### src/rtl/controle_semaforo.sv
// Control FSM for the pedestrian-actuated crossing: sequences the 7 s / 5 s / 0.5 s
// timers through load/clear/fim, latches the pedestrian request and drives the lamps.
module controle_semaforo #(
    parameter int N_PISCA = 6,
    parameter int W_PISCA = 3
) (
    input  logic       clk,
    input  logic       rst,
    input  logic       botao,
    input  logic       fim_7s,
    input  logic       fim_5s,
    input  logic       fim_05s,
    output logic       load_Reg7s,
    output logic       clear_Reg7s,
    output logic       load_Reg5s,
    output logic       clear_Reg5s,
    output logic       load_Reg05s,
    output logic       clear_Reg05s,
    output logic       carro_verde,
    output logic       carro_amarelo,
    output logic       carro_vermelho,
    output logic       pedestre_verde,
    output logic       pedestre_vermelho,
    output logic       pedido,
    output logic [2:0] estado
);

    localparam logic [2:0] INICIO   = 3'd0;
    localparam logic [2:0] VERDE    = 3'd1;
    localparam logic [2:0] AMARELO  = 3'd2;
    localparam logic [2:0] VERMELHO = 3'd3;
    localparam logic [2:0] PISCA    = 3'd4;

    localparam logic [W_PISCA-1:0] ULTIMO = W_PISCA'(N_PISCA - 1);

    logic [2:0]         r_estado;
    logic [2:0]         w_prox;
    logic               r_sync1;
    logic               r_sync2;
    logic               r_sync_ant;
    logic               w_pulso;
    logic               r_pedido;
    logic [W_PISCA-1:0] r_cont;
    logic               r_fase;

    assign w_pulso = r_sync2 & ~r_sync_ant;

    always_comb begin
        w_prox = r_estado;
        case (r_estado)
            INICIO:   w_prox = VERDE;
            VERDE:    if (fim_7s && r_pedido) w_prox = AMARELO;
            AMARELO:  if (fim_05s) w_prox = VERMELHO;
            VERMELHO: if (fim_5s) w_prox = PISCA;
            PISCA:    if (fim_05s && (r_cont == ULTIMO)) w_prox = VERDE;
            default:  w_prox = INICIO;
        endcase
    end

    always_ff @(posedge clk or negedge rst) begin
        if (!rst) begin
            r_estado   <= INICIO;
            r_sync1    <= 1'b0;
            r_sync2    <= 1'b0;
            r_sync_ant <= 1'b0;
            r_pedido   <= 1'b0;
            r_cont     <= '0;
            r_fase     <= 1'b1;
        end else begin
            r_estado   <= w_prox;
            r_sync1    <= botao;
            r_sync2    <= r_sync1;
            r_sync_ant <= r_sync2;
            case (r_estado)
                VERDE: begin
                    // Leaving green consumes the request; presses elsewhere never set it.
                    if (fim_7s && r_pedido) r_pedido <= 1'b0;
                    else if (w_pulso)       r_pedido <= 1'b1;
                end
                VERMELHO: begin
                    if (fim_5s) begin
                        r_cont <= '0;
                        r_fase <= 1'b1;
                    end
                end
                PISCA: begin
                    if (fim_05s) begin
                        r_fase <= ~r_fase;
                        if (r_cont == ULTIMO) r_cont <= '0;
                        else                  r_cont <= r_cont + 1'b1;
                    end
                end
                default: ;
            endcase
        end
    end

    always_comb begin
        load_Reg7s        = 1'b0;
        clear_Reg7s       = 1'b1;
        load_Reg5s        = 1'b0;
        clear_Reg5s       = 1'b1;
        load_Reg05s       = 1'b0;
        clear_Reg05s      = 1'b1;
        carro_verde       = 1'b0;
        carro_amarelo     = 1'b0;
        carro_vermelho    = 1'b1;
        pedestre_verde    = 1'b0;
        pedestre_vermelho = 1'b1;
        case (r_estado)
            VERDE: begin
                load_Reg7s     = 1'b1;
                clear_Reg7s    = 1'b0;
                carro_verde    = 1'b1;
                carro_vermelho = 1'b0;
            end
            AMARELO: begin
                load_Reg05s    = 1'b1;
                clear_Reg05s   = 1'b0;
                carro_amarelo  = 1'b1;
                carro_vermelho = 1'b0;
            end
            VERMELHO: begin
                load_Reg5s        = 1'b1;
                clear_Reg5s       = 1'b0;
                pedestre_verde    = 1'b1;
                pedestre_vermelho = 1'b0;
            end
            PISCA: begin
                // Restart the half-second timer on every pulse so each flash phase is full length.
                load_Reg05s       = 1'b1;
                clear_Reg05s      = fim_05s;
                pedestre_verde    = r_fase;
                pedestre_vermelho = 1'b0;
            end
            default: ;
        endcase
    end

    assign pedido = r_pedido;
    assign estado = r_estado;

endmodule

### config.mk
export PLATFORM = asap7
export DESIGN_NAME = controle_semaforo
export DESIGN_NICKNAME = d
export VERILOG_FILES = /design/src/rtl/controle_semaforo.sv
export SDC_FILE = /design/constraint.sdc
export NUM_CORES = 1
export LEC_CHECK = 0
export ABC_AREA = 1
export BUFFER_PORTS_ARGS = -buffer_cell BUFx2_ASAP7_75t_R
export CAP_MARGIN = 20
export CELL_PAD_IN_SITES_DETAIL_PLACEMENT = 0
export CELL_PAD_IN_SITES_GLOBAL_PLACEMENT = 1
export CORE_MARGIN = 1.5
export CORE_UTILIZATION = 47
export CORNER = BC
export CTS_BUF_LIST = BUFx4_ASAP7_75t_R BUFx8_ASAP7_75t_R
export DETAILED_ROUTE_END_ITERATION = 10
export PLACE_DENSITY = 0.85
export SETUP_SLACK_MARGIN = 2.0
export SKIP_CTS_REPAIR_TIMING = 1
export SYNTH_ARGS = -nofsm -noshare
export SYNTH_HDL_FRONTEND = slang
export SYNTH_SLANG_ARGS = --single-unit
export TNS_END_PERCENT = 30
### constraint.sdc
# times in ps, capacitances in fF
create_clock -name clk -period 260 [get_ports clk]
set_input_delay 13 -clock clk [delete_from_list [all_inputs] [get_ports clk]]
set_output_delay 13 -clock clk [all_outputs]
set_load 0.5 [all_outputs]
* After elaboration in Yosys (flattened, before gate mapping)
Cells that the tools add are included.
** Storage, ports and cells
- Register bits :: 11
- Input port bits :: 6
- Word-level logic and storage cells :: 56
** Operators by class
- Add/subtract/negate cells :: 1
- Equal/unequal tests :: 10
- Mux-type cells :: 24
- Bitwise gates (word level) :: 3
- Reduce and logical (&&, ||, !) cells :: 11
** Operators by type and width (count)
- two-way mux 3 bit :: 7
- case mux 3 bit (5 select lines) :: 1
- two-way mux 1 bit :: 12
- inequality test 2 bit, second input constant :: 5
- == test 3 x 2 -> 1 bit, second input constant :: 2
- == test 3 bit, second input constant :: 2
- case mux 1 bit (2 select lines) :: 3
- case mux 3 bit (2 select lines) :: 1
- OR reduction 2 bit :: 3
- AND reduction 4 bit :: 1
- nonzero test 2 bit :: 2
- adder 3 x 1 -> 3 bit, second input constant :: 1
- == test 3 x 1 -> 1 bit, second input constant :: 1
- logical NOT 3 bit :: 1
- AND reduction 3 bit :: 1
- logical AND 1 bit :: 2
- inverter 1 bit :: 2
- AND reduction 2 bit :: 1
- AND 1 bit :: 1

* Logic depth before layout (Yosys ltp)
Gate-level depths: netlist of the first run.
- Depth after elaboration :: 4
- Gate-level depth with buffers :: 8
- Gate-level depth less buffers :: 8

* Least setup slack after synthesis of the first run
No wires, ideal clock.
- Path kind :: register to register
- Start :: reg r_estado[1], in the netlist estado[1]
- End :: reg r_cont[2]
- Setup time :: 15.5 ps
- Arrival time :: 147.0 ps
- Path slack :: 97.6 ps
- Cell stages (with the launch flop) :: 9
- Buffers on the path :: 3
- Clock period less this slack :: 162.4 ps
- Cell sequence :: DFFASRHQNx1 > BUFx12f > INVx5 > AND3x1 > BUFx3 > AO21x1 > BUFx6f > NAND2x2 > OAI21x1
** On the way
- Cells in the longest elaborated chain, start to end :: 3
- Elaborated cells between the ends (all ways) :: 7
** Ends and longest elaborated chain
- from (decl) :: RTL line 36 : logic [2:0] r_estado;
- from (signal assigned) :: RTL line 70 : r_estado <= w_prox;
- == test 3 bit or == test 3 x 2 -> 1 bit (tied branches) :: RTL line 74 : case (r_estado)
- inequality test 2 bit (no source line) or nonzero test 2 bit (tied branches)
- AND reduction 3 bit (no source line)
- to (signal assigned) :: RTL line 90 : else r_cont <= r_cont + 1'b1;
- to (decl) :: RTL line 43 : logic [W_PISCA-1:0] r_cont;
Parallel ways exist; a longest one is shown, timed or not.
A chain may end at the register's enable or synchronous reset.

* Final worst setup path of the first run
- Start :: reg r_estado[2], in the netlist estado[2]
- End :: out carro_vermelho
** On the way
- Cells in the longest elaborated chain, start to end :: 3
- Elaborated cells between the ends (all ways) :: 4
** Ends and longest elaborated chain
- == test 3 x 2 -> 1 bit or == test 3 x 1 -> 1 bit (tied branches) :: RTL line 110 : case (r_estado)
- OR reduction 2 bit (no source line) (*)
- two-way mux 1 bit (*) :: RTL line 110
- to (decl) :: RTL line 21 : output logic carro_vermelho,
Mark *: on every way between the ends. The rest lies on a longest branch, timed or not.

==> impl_metrics.ini, run 1 <==
[outcome]
status = finished, final reports clean

[timing]
post-route-period-util = 0.808
hold_viol = 0
slew_violations = 0
relSlewSlack = 0.758
setup_viol = 0
hold_slack_ps = 1.14
worst_pin_slew_ps = 77.6
setup_ws_ps = 49.9
skew_ps = 1.11
setup-tns-final_ps = 0
rsz0062_at_grt = no
max_freq_mhz = 4760
min_period_ps = 210

[power_and_ir_drop]
fin_total_pwr_mw = 0.462
power_density_nw_per_um2 = 31000
ir_drop_v = 0.0105
p_leak_nw = 7.37

[floorplan]
die_h_um = 8.03
rows = 18
core_area_um2 = 24.1
initial_core_util = 0.492
die_area_um2 = 64.4
io_pins = 21
dieWidth_um = 8.03

[synth]
ys_top_cells_by_area = DFFASRHQNx1, NAND2x1, NOR2x1
yosysTopAreaCell = DFFASRHQNx1
syn_inst = 88
postSynth.asyncResetShare = 1.00
syn_area_per_cell_um2 = 0.135
ys_ff_latch = 11
ys_warn_count = 1
syn_area_um2 = 11.9
ys_types = 25
yosys_most_used_dff = DFFASRHQNx1
ys_seq_area_frac = 0.351
synthTopCellsByCount = NAND2x1, DFFASRHQNx1, INVx1, NOR2x1, OAI21x1
synth_top_area_share = 0.351
yosysMostFrequentCell = NAND2x1

[placed_design]
place_hpwl_um = 178
dp_slack_ps = 58.2
port_buffers = 20
gp_congestion = 0.478

[grt]
globalRouteTotalUtil = 0.0421
grt_overflow_total = 0
grt_pass1_wl_um = 345
grt_pass1_vias = 751
grt_max_degree = 12

[clocking]
h-tree-depth = 1
clockBufferDepth = 2
clk_pin_slew_ps = 12
cts_tree = done
cts_sinks = 11
cts_buffers = 3
insertion_delay_ps = 36
cts_root_buffer = BUFx4

[critical_path]
worstPathRequired_ps = 247
cp_max_fo = 7
cp-end-kind = output port
path_class = flip-flop to output port
arrival_ps = 197
crit_path_start_kind = flip-flop

[final_layout]
fin_util = 0.617
drive_above_1_share = 0.325
num_antenna_cells = 0
final_nets = 130
syn_to_final_growth_pct = 25.3

[routing]
drcViolationCount = 0
wl_um = 224
ant_nets = 0
wl_m4_um = 15
m3_length_um = 114
first_pass_iters = 2
dr_total_vias = 834
wl_per_cell_um = 1.41
first_iter_violations = 23
wl_m2_um = 80
viasPerCell = 5.25

[worst_hold_path]
hp-class = input pin to asynchronous set/reset pin

[flow_run]
max-cap-violations = 0
[power breakdown]
group / leakage (nW) / switching, mW / internal [mW]
registers: 1.25 / 0.0478 / 0.0900
logic: 5.81 / 0.147 / 0.119
clock network: 0.304 / 0.0222 / 0.0365
total: 7.37 / 0.217 / 0.245
[worst max-delay path, stage by stage, from the launching register on]
cell and delay, ps:
DFFASRHQNx1 72, INVx8 14, NOR2x1 12, NAND2x1 25
NAND2x1 15, INVx1 8, BUFx2 13
[routing by layer]
layer,GRT usage,share of wire,vias up
M1,-,-,329
M2,0.0791,0.36,446
M3,0.0844,0.51,40
M4,0.0186,0.067,19
M5,0.0239,0.063,0
M6,0,0,0
M7,0,0,-
[registers in the layout, indices dropped and copies added (netlist names)]
name        count
r_sync_ant      1
r_sync2         1
estado          3
r_sync1         1
r_cont          3
r_fase          1
pedido          1
[path summary, 6_finish.rpt]
kind | start | endpoint | slack (ps) | depth (start not counted)
worst max-delay path | estado[2]$_DFFE_PN0P_ | carro_vermelho | 50 | 6
worst min-delay path | rst | estado[2]$_DFFE_PN0P_ | 1 | 3
worst max register to register | estado[1]$_DFFE_PN0P_ | r_cont[2]$_DFFE_PN0P_ | 56 | 5
worst min register to register | r_sync1$_DFF_PN0_ | r_sync2$_DFF_PN0_ | 32 | 1
max in group asynchronous | rst | r_fase$_DFFE_PN1P_ | 235 | 3
min in group clk | fim_7s | pedido$_DFFE_PN0P_ | 1 | 3
[cells in the final DEF (no fill, tap or decap)]
master,n
AO21x1,4
BUFx4,4
NAND2x2,3
INVx5,1
NAND2x1,16
INVx4,1
INVx8,1
NAND3x2,1
AOI211x1,1
AND4x1,1
AND3x1,4
DFFASRHQNx1,11
BUFx2,27
INVx1,11
NOR2x2,1
OR4x1,1
TIEHIx1,11
NOR2x1,11
AOI21x1,2
OAI21x1,7
OA22x2,1
NAND3x1,2
NOR3x1,1
[kinds of logic (layout without fill, tap and decap cells)]
| kind of cell | Yosys count | in the layout | synth area share |
|---|---|---|---|
| buf+inv | 20 | 45 | 0.141 |
| simple gates | 41 | 41 | 0.360 |
| compound gates | 15 | 15 | 0.145 |
| flops | 11 | 11 | 0.351 |
| other cells | 1 | 11 | 0.00368 |
[layout make-up]
| type | count | area, um2 |
|---|---|---|
| Multi-Input combinational cell | 56 | 5.99 |
| Clock buffer | 4 | 0.408 |
| Inverter | 14 | 0.816 |
| Tap cell | 36 | 1.05 |
| Timing Repair Buffer | 27 | 1.97 |
| Sequential cell | 11 | 4.17 |
| Fill cell | 145 | 9.26 |
| Tie cell | 11 | 0.481 |
[through the flow]
| step | cells | instance area [um2] |
|---|---|---|
| floorplan | 98 | 12.3 |
| global placement | 148 | 14.0 |
| detailed placement | 148 | 14.0 |
| CTS | 152 | 14.4 |
| global route | 159 | 14.9 |
| finish | 159 | 14.9 |
No activity file was read; power rests on OpenSTA's default activity.
==> run 2, diff against run 1 <==
--- a/config.mk
+++ b/config.mk
@@ -5,17 +5,17 @@
 export SDC_FILE = /design/constraint.sdc
 export NUM_CORES = 1
 export LEC_CHECK = 0
-export ABC_AREA = 1
+export ABC_AREA = 0
 export BUFFER_PORTS_ARGS = -buffer_cell BUFx2_ASAP7_75t_R
 export CAP_MARGIN = 20
 export CELL_PAD_IN_SITES_DETAIL_PLACEMENT = 0
 export CELL_PAD_IN_SITES_GLOBAL_PLACEMENT = 1
 export CORE_MARGIN = 1.5
-export CORE_UTILIZATION = 47
+export CORE_UTILIZATION = 41
 export CORNER = BC
 export CTS_BUF_LIST = BUFx4_ASAP7_75t_R BUFx8_ASAP7_75t_R
 export DETAILED_ROUTE_END_ITERATION = 10
-export PLACE_DENSITY = 0.85
+export PLACE_DENSITY = 0.78
 export SETUP_SLACK_MARGIN = 2.0
 export SKIP_CTS_REPAIR_TIMING = 1
 export SYNTH_ARGS = -nofsm -noshare
==> constraint.sdc (replaced) <==
# times in ps, capacitances in fF
create_clock -name clk -period 200 [get_ports clk]
set_input_delay 10 -clock clk [delete_from_list [all_inputs] [get_ports clk]]
set_output_delay 10 -clock clk [all_outputs]
set_load 0.5 [all_outputs]
==> impl_metrics.ini, run 2 <==
[outcome]
status = finished, final reports clean

[power_and_ir_drop]
fin_total_pwr_mw = 0.466
power_density_nw_per_um2 = 36300
ir_drop_v = 0.0109
p_leak_nw = 6.54

[synth]
yosys_most_used_dff = DFFASRHQNx1
ys_types = 30
ys_warn_count = 1
yosysTopAreaCell = DFFASRHQNx1
syn_area_um2 = 9.46
ys_top_cells_by_area = DFFASRHQNx1, INVx1, NOR2x1
synth_top_area_share = 0.441
postSynth.asyncResetShare = 1.00
yosysMostFrequentCell = INVx1
ys_seq_area_frac = 0.441
syn_area_per_cell_um2 = 0.137
syn_inst = 69
ys_ff_latch = 11
synthTopCellsByCount = INVx1, DFFASRHQNx1, NOR2x1, AND3x1, NAND2x1

[critical_path]
crit_path_start_kind = flip-flop
cp-end-kind = output port
cp_top_family = flip-flops
cp_max_fo = 8
path_class = flip-flop to output port
worstPathRequired_ps = 190
cp_cell_sequence = NAND2x2 > OR2x4 > OA21x2 > BUFx2
cpPeakStageDelay_ps = 63
arrival_ps = 177
path_buf_inv = 1
critPathSlowestCell = DFFASRHQNx1
rrSetupSlack_ps = 38

[routing]
viasPerCell = 4.86
wl_per_cell_um = 1.26
wl_m4_um = 17
wl_um = 177
ant_nets = 0
m3_length_um = 78
first_iter_violations = 27
wl_m2_um = 69
drcViolationCount = 0
dr_total_vias = 685
first_pass_iters = 2

[clocking]
h-tree-depth = 1
cts_sinks = 11
cts_buffers = 3
cts_tree = done
clockBufferDepth = 2
clk_pin_slew_ps = 12
cts_root_buffer = BUFx4
insertion_delay_ps = 36

[grt]
grt_max_degree = 12
grt_pass1_wl_um = 295
globalRouteTotalUtil = 0.0380
grt_pass1_vias = 644
grt_overflow_total = 0

[final_layout]
fin_util = 0.589
final_common_cell = BUFx2
n_fill_cell = 128
drive_above_1_share = 0.477
syn_to_final_growth_pct = 35.8
final_nets = 114
finalNonFillerCells = 141
final_cell_mix = BUFx2, INVx1, DFFASRHQNx1, TIEHIx1, NOR2x1
num_antenna_cells = 0

[floorplan]
core_area_um2 = 21.8
io_pins = 21
initial_core_util = 0.434
die_area_um2 = 60.9
rows = 17
dieWidth_um = 7.80
die_h_um = 7.80

[worst_hold_path]
hp-class = input pin to flip-flop

[timing]
hold_viol = 0
setup_viol = 0
relSlewSlack = 0.826
min_period_ps = 187
max_freq_mhz = 5340
worst_pin_slew_ps = 55.7
skew_ps = 1.46
post-route-period-util = 0.936
setup_ws_ps = 12.8
slew_violations = 0
setup-tns-final_ps = 0
rsz0062_at_grt = no

[placed_design]
place_hpwl_um = 148
placed_cells = 129
dp_slack_ps = 40.1
gp_congestion = 0.508
port_buffers = 20

[flow_run]
max-cap-violations = 0
run 2: cell types whose count changed in the layout (fill, tap and decap cells not counted), moves of 2 or more:
cell | before | now
OA21x2 | 0 | 2
NAND3x1 | 2 | 0
NAND2x2 | 3 | 1
NAND2x1 | 16 | 3
AO21x1 | 4 | 2
OAI21x1 | 7 | 2
OR3x2 | 0 | 2
INVx3 | 0 | 2
AND2x2 | 0 | 2
OR5x1 | 0 | 2
NOR2x1 | 11 | 5
run 2: worst paths after layout:
| path | cells past startpoint | startpoint | endpoint |
|---|---|---|---|
| hold reg to reg | 1 | r_sync1$_DFF_PN0_ | r_sync2$_DFF_PN0_ |
| max in group asynchronous | 4 | rst | r_fase$_DFFE_PN1P_ |
| min in group asynchronous | 4 | rst | r_cont[0]$_DFFE_PN0P_ |
| hold / removal | 4 | fim_5s | estado[2]$_DFFE_PN0P_ |
| setup reg to reg | 4 | estado[1]$_DFFE_PN0P_ | r_cont[1]$_DFFE_PN0P_ |
| setup / recovery | 4 | estado[1]$_DFFE_PN0P_ | clear_Reg05s |
run 2: area by class of cell:
cell class / count / area (um2) / area share
Tie cell: 11 / 0.481 / 0.0375
Inverter: 15 / 0.816 / 0.0636
Multi-Input combinational cell: 37 / 3.89 / 0.303
Tap cell: 34 / 0.991 / 0.0772
Clock buffer: 3 / 0.306 / 0.0238
Timing Repair Buffer: 29 / 2.13 / 0.166
Clock inverter: 1 / 0.0583 / 0.00454
Sequential cell: 11 / 4.17 / 0.325
run 2: logic make-up (layout without fill, tap and decap cells):
family	count (synthesis)	count (layout)	synth area share
buf+inv	20	48	0.143
other cells	1	11	0.00462
simple gates	23	23	0.237
xor+xnor	1	1	0.0169
compound gates	13	13	0.157
flops	11	11	0.441
run 2: power by group:
part | switching [mW] | total [mW] | leakage (nW) | internal (mW)
sequential | 0.0367 | 0.146 | 1.25 | 0.109
combinational | 0.112 | 0.253 | 5.03 | 0.141
clock | 0.0298 | 0.0672 | 0.261 | 0.0373
total | 0.179 | 0.466 | 6.54 | 0.287
run 2: stage by stage:
stage               hold slack, ps  cell area (um2)
finish                        1.20             12.8
detailed placement            11.1             11.9
global route                  2.74             12.8
CTS                          -27.8             12.3
global placement              11.1             11.9
floorplan                    -15.8             9.90
run 2: worst register-to-register path: cells and delay by family, from the launching register on:
family,cells,stage delay (ps)
and+or+nand+nor,3,70
DFF,1,63
AOI/OAI and AO/OA,1,17
run 2: layer usage:
layer,share of wire,GRT usage
M6,0,0
M3,0.44,0.0691
M5,0.062,0.0182
M4,0.096,0.0158
M7,0,0
M2,0.39,0.0841
==> run 3, diff against run 2 <==
--- a/config.mk
+++ b/config.mk
@@ -11,11 +11,11 @@
 export CELL_PAD_IN_SITES_DETAIL_PLACEMENT = 0
 export CELL_PAD_IN_SITES_GLOBAL_PLACEMENT = 1
 export CORE_MARGIN = 1.5
-export CORE_UTILIZATION = 41
+export CORE_UTILIZATION = 37
 export CORNER = BC
 export CTS_BUF_LIST = BUFx4_ASAP7_75t_R BUFx8_ASAP7_75t_R
 export DETAILED_ROUTE_END_ITERATION = 10
-export PLACE_DENSITY = 0.78
+export PLACE_DENSITY = 0.71
 export SETUP_SLACK_MARGIN = 2.0
 export SKIP_CTS_REPAIR_TIMING = 1
 export SYNTH_ARGS = -nofsm -noshare
==> impl_metrics.ini, run 3 (same netlist as run 2, synthesis figures left out) <==
[timing]
setup-tns-final_ps = 0
rsz0062_at_grt = no
slew_violations = 0
relSlewSlack = 0.815
min_period_ps = 189
worst_pin_slew_ps = 59.1
setup_viol = 0
hold_slack_ps = 1.38
setup_ws_ps = 11.4
hold_viol = 0
max_freq_mhz = 5300
post-route-period-util = 0.943
skew_ps = 1.27

[clocking]
cts_tree = done
insertion_delay_ps = 36
h-tree-depth = 1
cts_sinks = 11
cts_buffers = 3
clk_pin_slew_ps = 12
cts_root_buffer = BUFx4
clockBufferDepth = 2

[routing]
viasPerCell = 4.83
dr_total_vias = 691
ant_nets = 0
drcViolationCount = 0
first_pass_iters = 2
wl_um = 179
wl_per_cell_um = 1.25
first_iter_violations = 10

[power_and_ir_drop]
switching_share = 0.372
ir_drop_v = 0.0114
intPower_mw = 0.300
pwr-share-seq = 0.310
power_density_nw_per_um2 = 36700
p_sw_mw = 0.178
power_frac_comb = 0.530
p_leak_nw = 6.72
clockPowerShare = 0.160

[critical_path]
worstPathRequired_ps = 190
crit_path_start_kind = flip-flop
critPathSlowestCell = DFFASRHQNx1
cp_cell_sequence = NAND2x2 > OR2x4 > OA21x2 > BUFx2
cpPeakStageDelay_ps = 63
reg2reg_depth = 4
cp_max_fo = 8
cp-end-kind = output port
path_class = flip-flop to output port
arrival_ps = 179

[floorplan]
io_pins = 21
initial_core_util = 0.388
die_h_um = 8.06
core_area_um2 = 24.4
die_area_um2 = 64.9
rows = 18
dieWidth_um = 8.06

[final_layout]
multi_input_area_um2 = 3.89
final_cell_mix = BUFx2, INVx1, DFFASRHQNx1, TIEHIx1, NOR2x1
n_fill_cell = 147
num_antenna_cells = 0
syn_to_final_growth_pct = 37.4
final_common_cell = BUFx2
regArea_um2 = 4.17
final_nets = 114
drive_above_1_share = 0.477

[placed_design]
port_buffers = 20
gp_congestion = 0.476
place_hpwl_um = 150
dp_slack_ps = 34.1

[grt]
grt_max_degree = 12
grt_overflow_total = 0
globalRouteTotalUtil = 0.0349
grt_pass1_wl_um = 296
grt_pass1_vias = 636

[outcome]
status = finished, final reports clean

[flow_run]
max-cap-violations = 0

[worst_hold_path]
hp-class = input pin to flip-flop
min_path_cells = 4
[run 3: power by group through the flow]
stage	sequential [mW]	clock (mW)	combinational, mW
global route	0.150	0.0805	0.269
finish	0.148	0.0762	0.253
CTS	0.155	0.0768	0.243
global placement	0.157	0	0.243
floorplan	0.137	0	0.206
detailed placement	0.157	0	0.243
[run 3: worst max-delay path, delay by kind of cell (launching register included)]
kind,cells,cell delay [ps]
AND/OR/NAND/NOR,2,47
AO/OA/AOI/OAI,1,17
flip-flops,1,63
buffers and inverters,1,13
[run 3: worst paths after layout]
kind	startpoint	to	slack [ps]
min in group asynchronous	rst	r_cont[0]$_DFFE_PN0P_	9
setup / recovery	estado[1]$_DFFE_PN0P_	clear_Reg05s	11
max in group asynchronous	rst	r_fase$_DFFE_PN1P_	168
setup reg to reg	estado[1]$_DFFE_PN0P_	r_cont[1]$_DFFE_PN0P_	36
hold reg to reg	r_sync1$_DFF_PN0_	r_sync2$_DFF_PN0_	32
hold / removal	fim_5s	estado[2]$_DFFE_PN0P_	1
[run 3: layer usage]
metal,track usage,part of all wire,wire [um],vias up
M4,0.0149,0.078,14,13
M7,0,0,0,-
M2,0.0762,0.40,72,359
M3,0.0628,0.45,80,35
M1,-,-,-,284
M5,0.0183,0.061,11,0
M6,0,0,0,0
[run 3: stage by stage]
step	cells	cell area, um2	util	power [mW]
after floorplan	79	9.90	-	0.343
after global placement	130	11.9	0.486	0.400
after detailed placement	130	11.9	0.486	0.400
after CTS	134	12.3	0.503	0.476
after global routing	143	13.0	0.533	0.500
final	143	13.0	0.533	0.477
[run 3: area by class of cell]
type,count,share of cell area
Timing Repair Buffer,29,0.168
Sequential cell,11,0.321
Inverter,15,0.0628
Tap cell,36,0.0807
Tie cell,11,0.0370
Multi-Input combinational cell,37,0.299
Clock buffer,4,0.0314
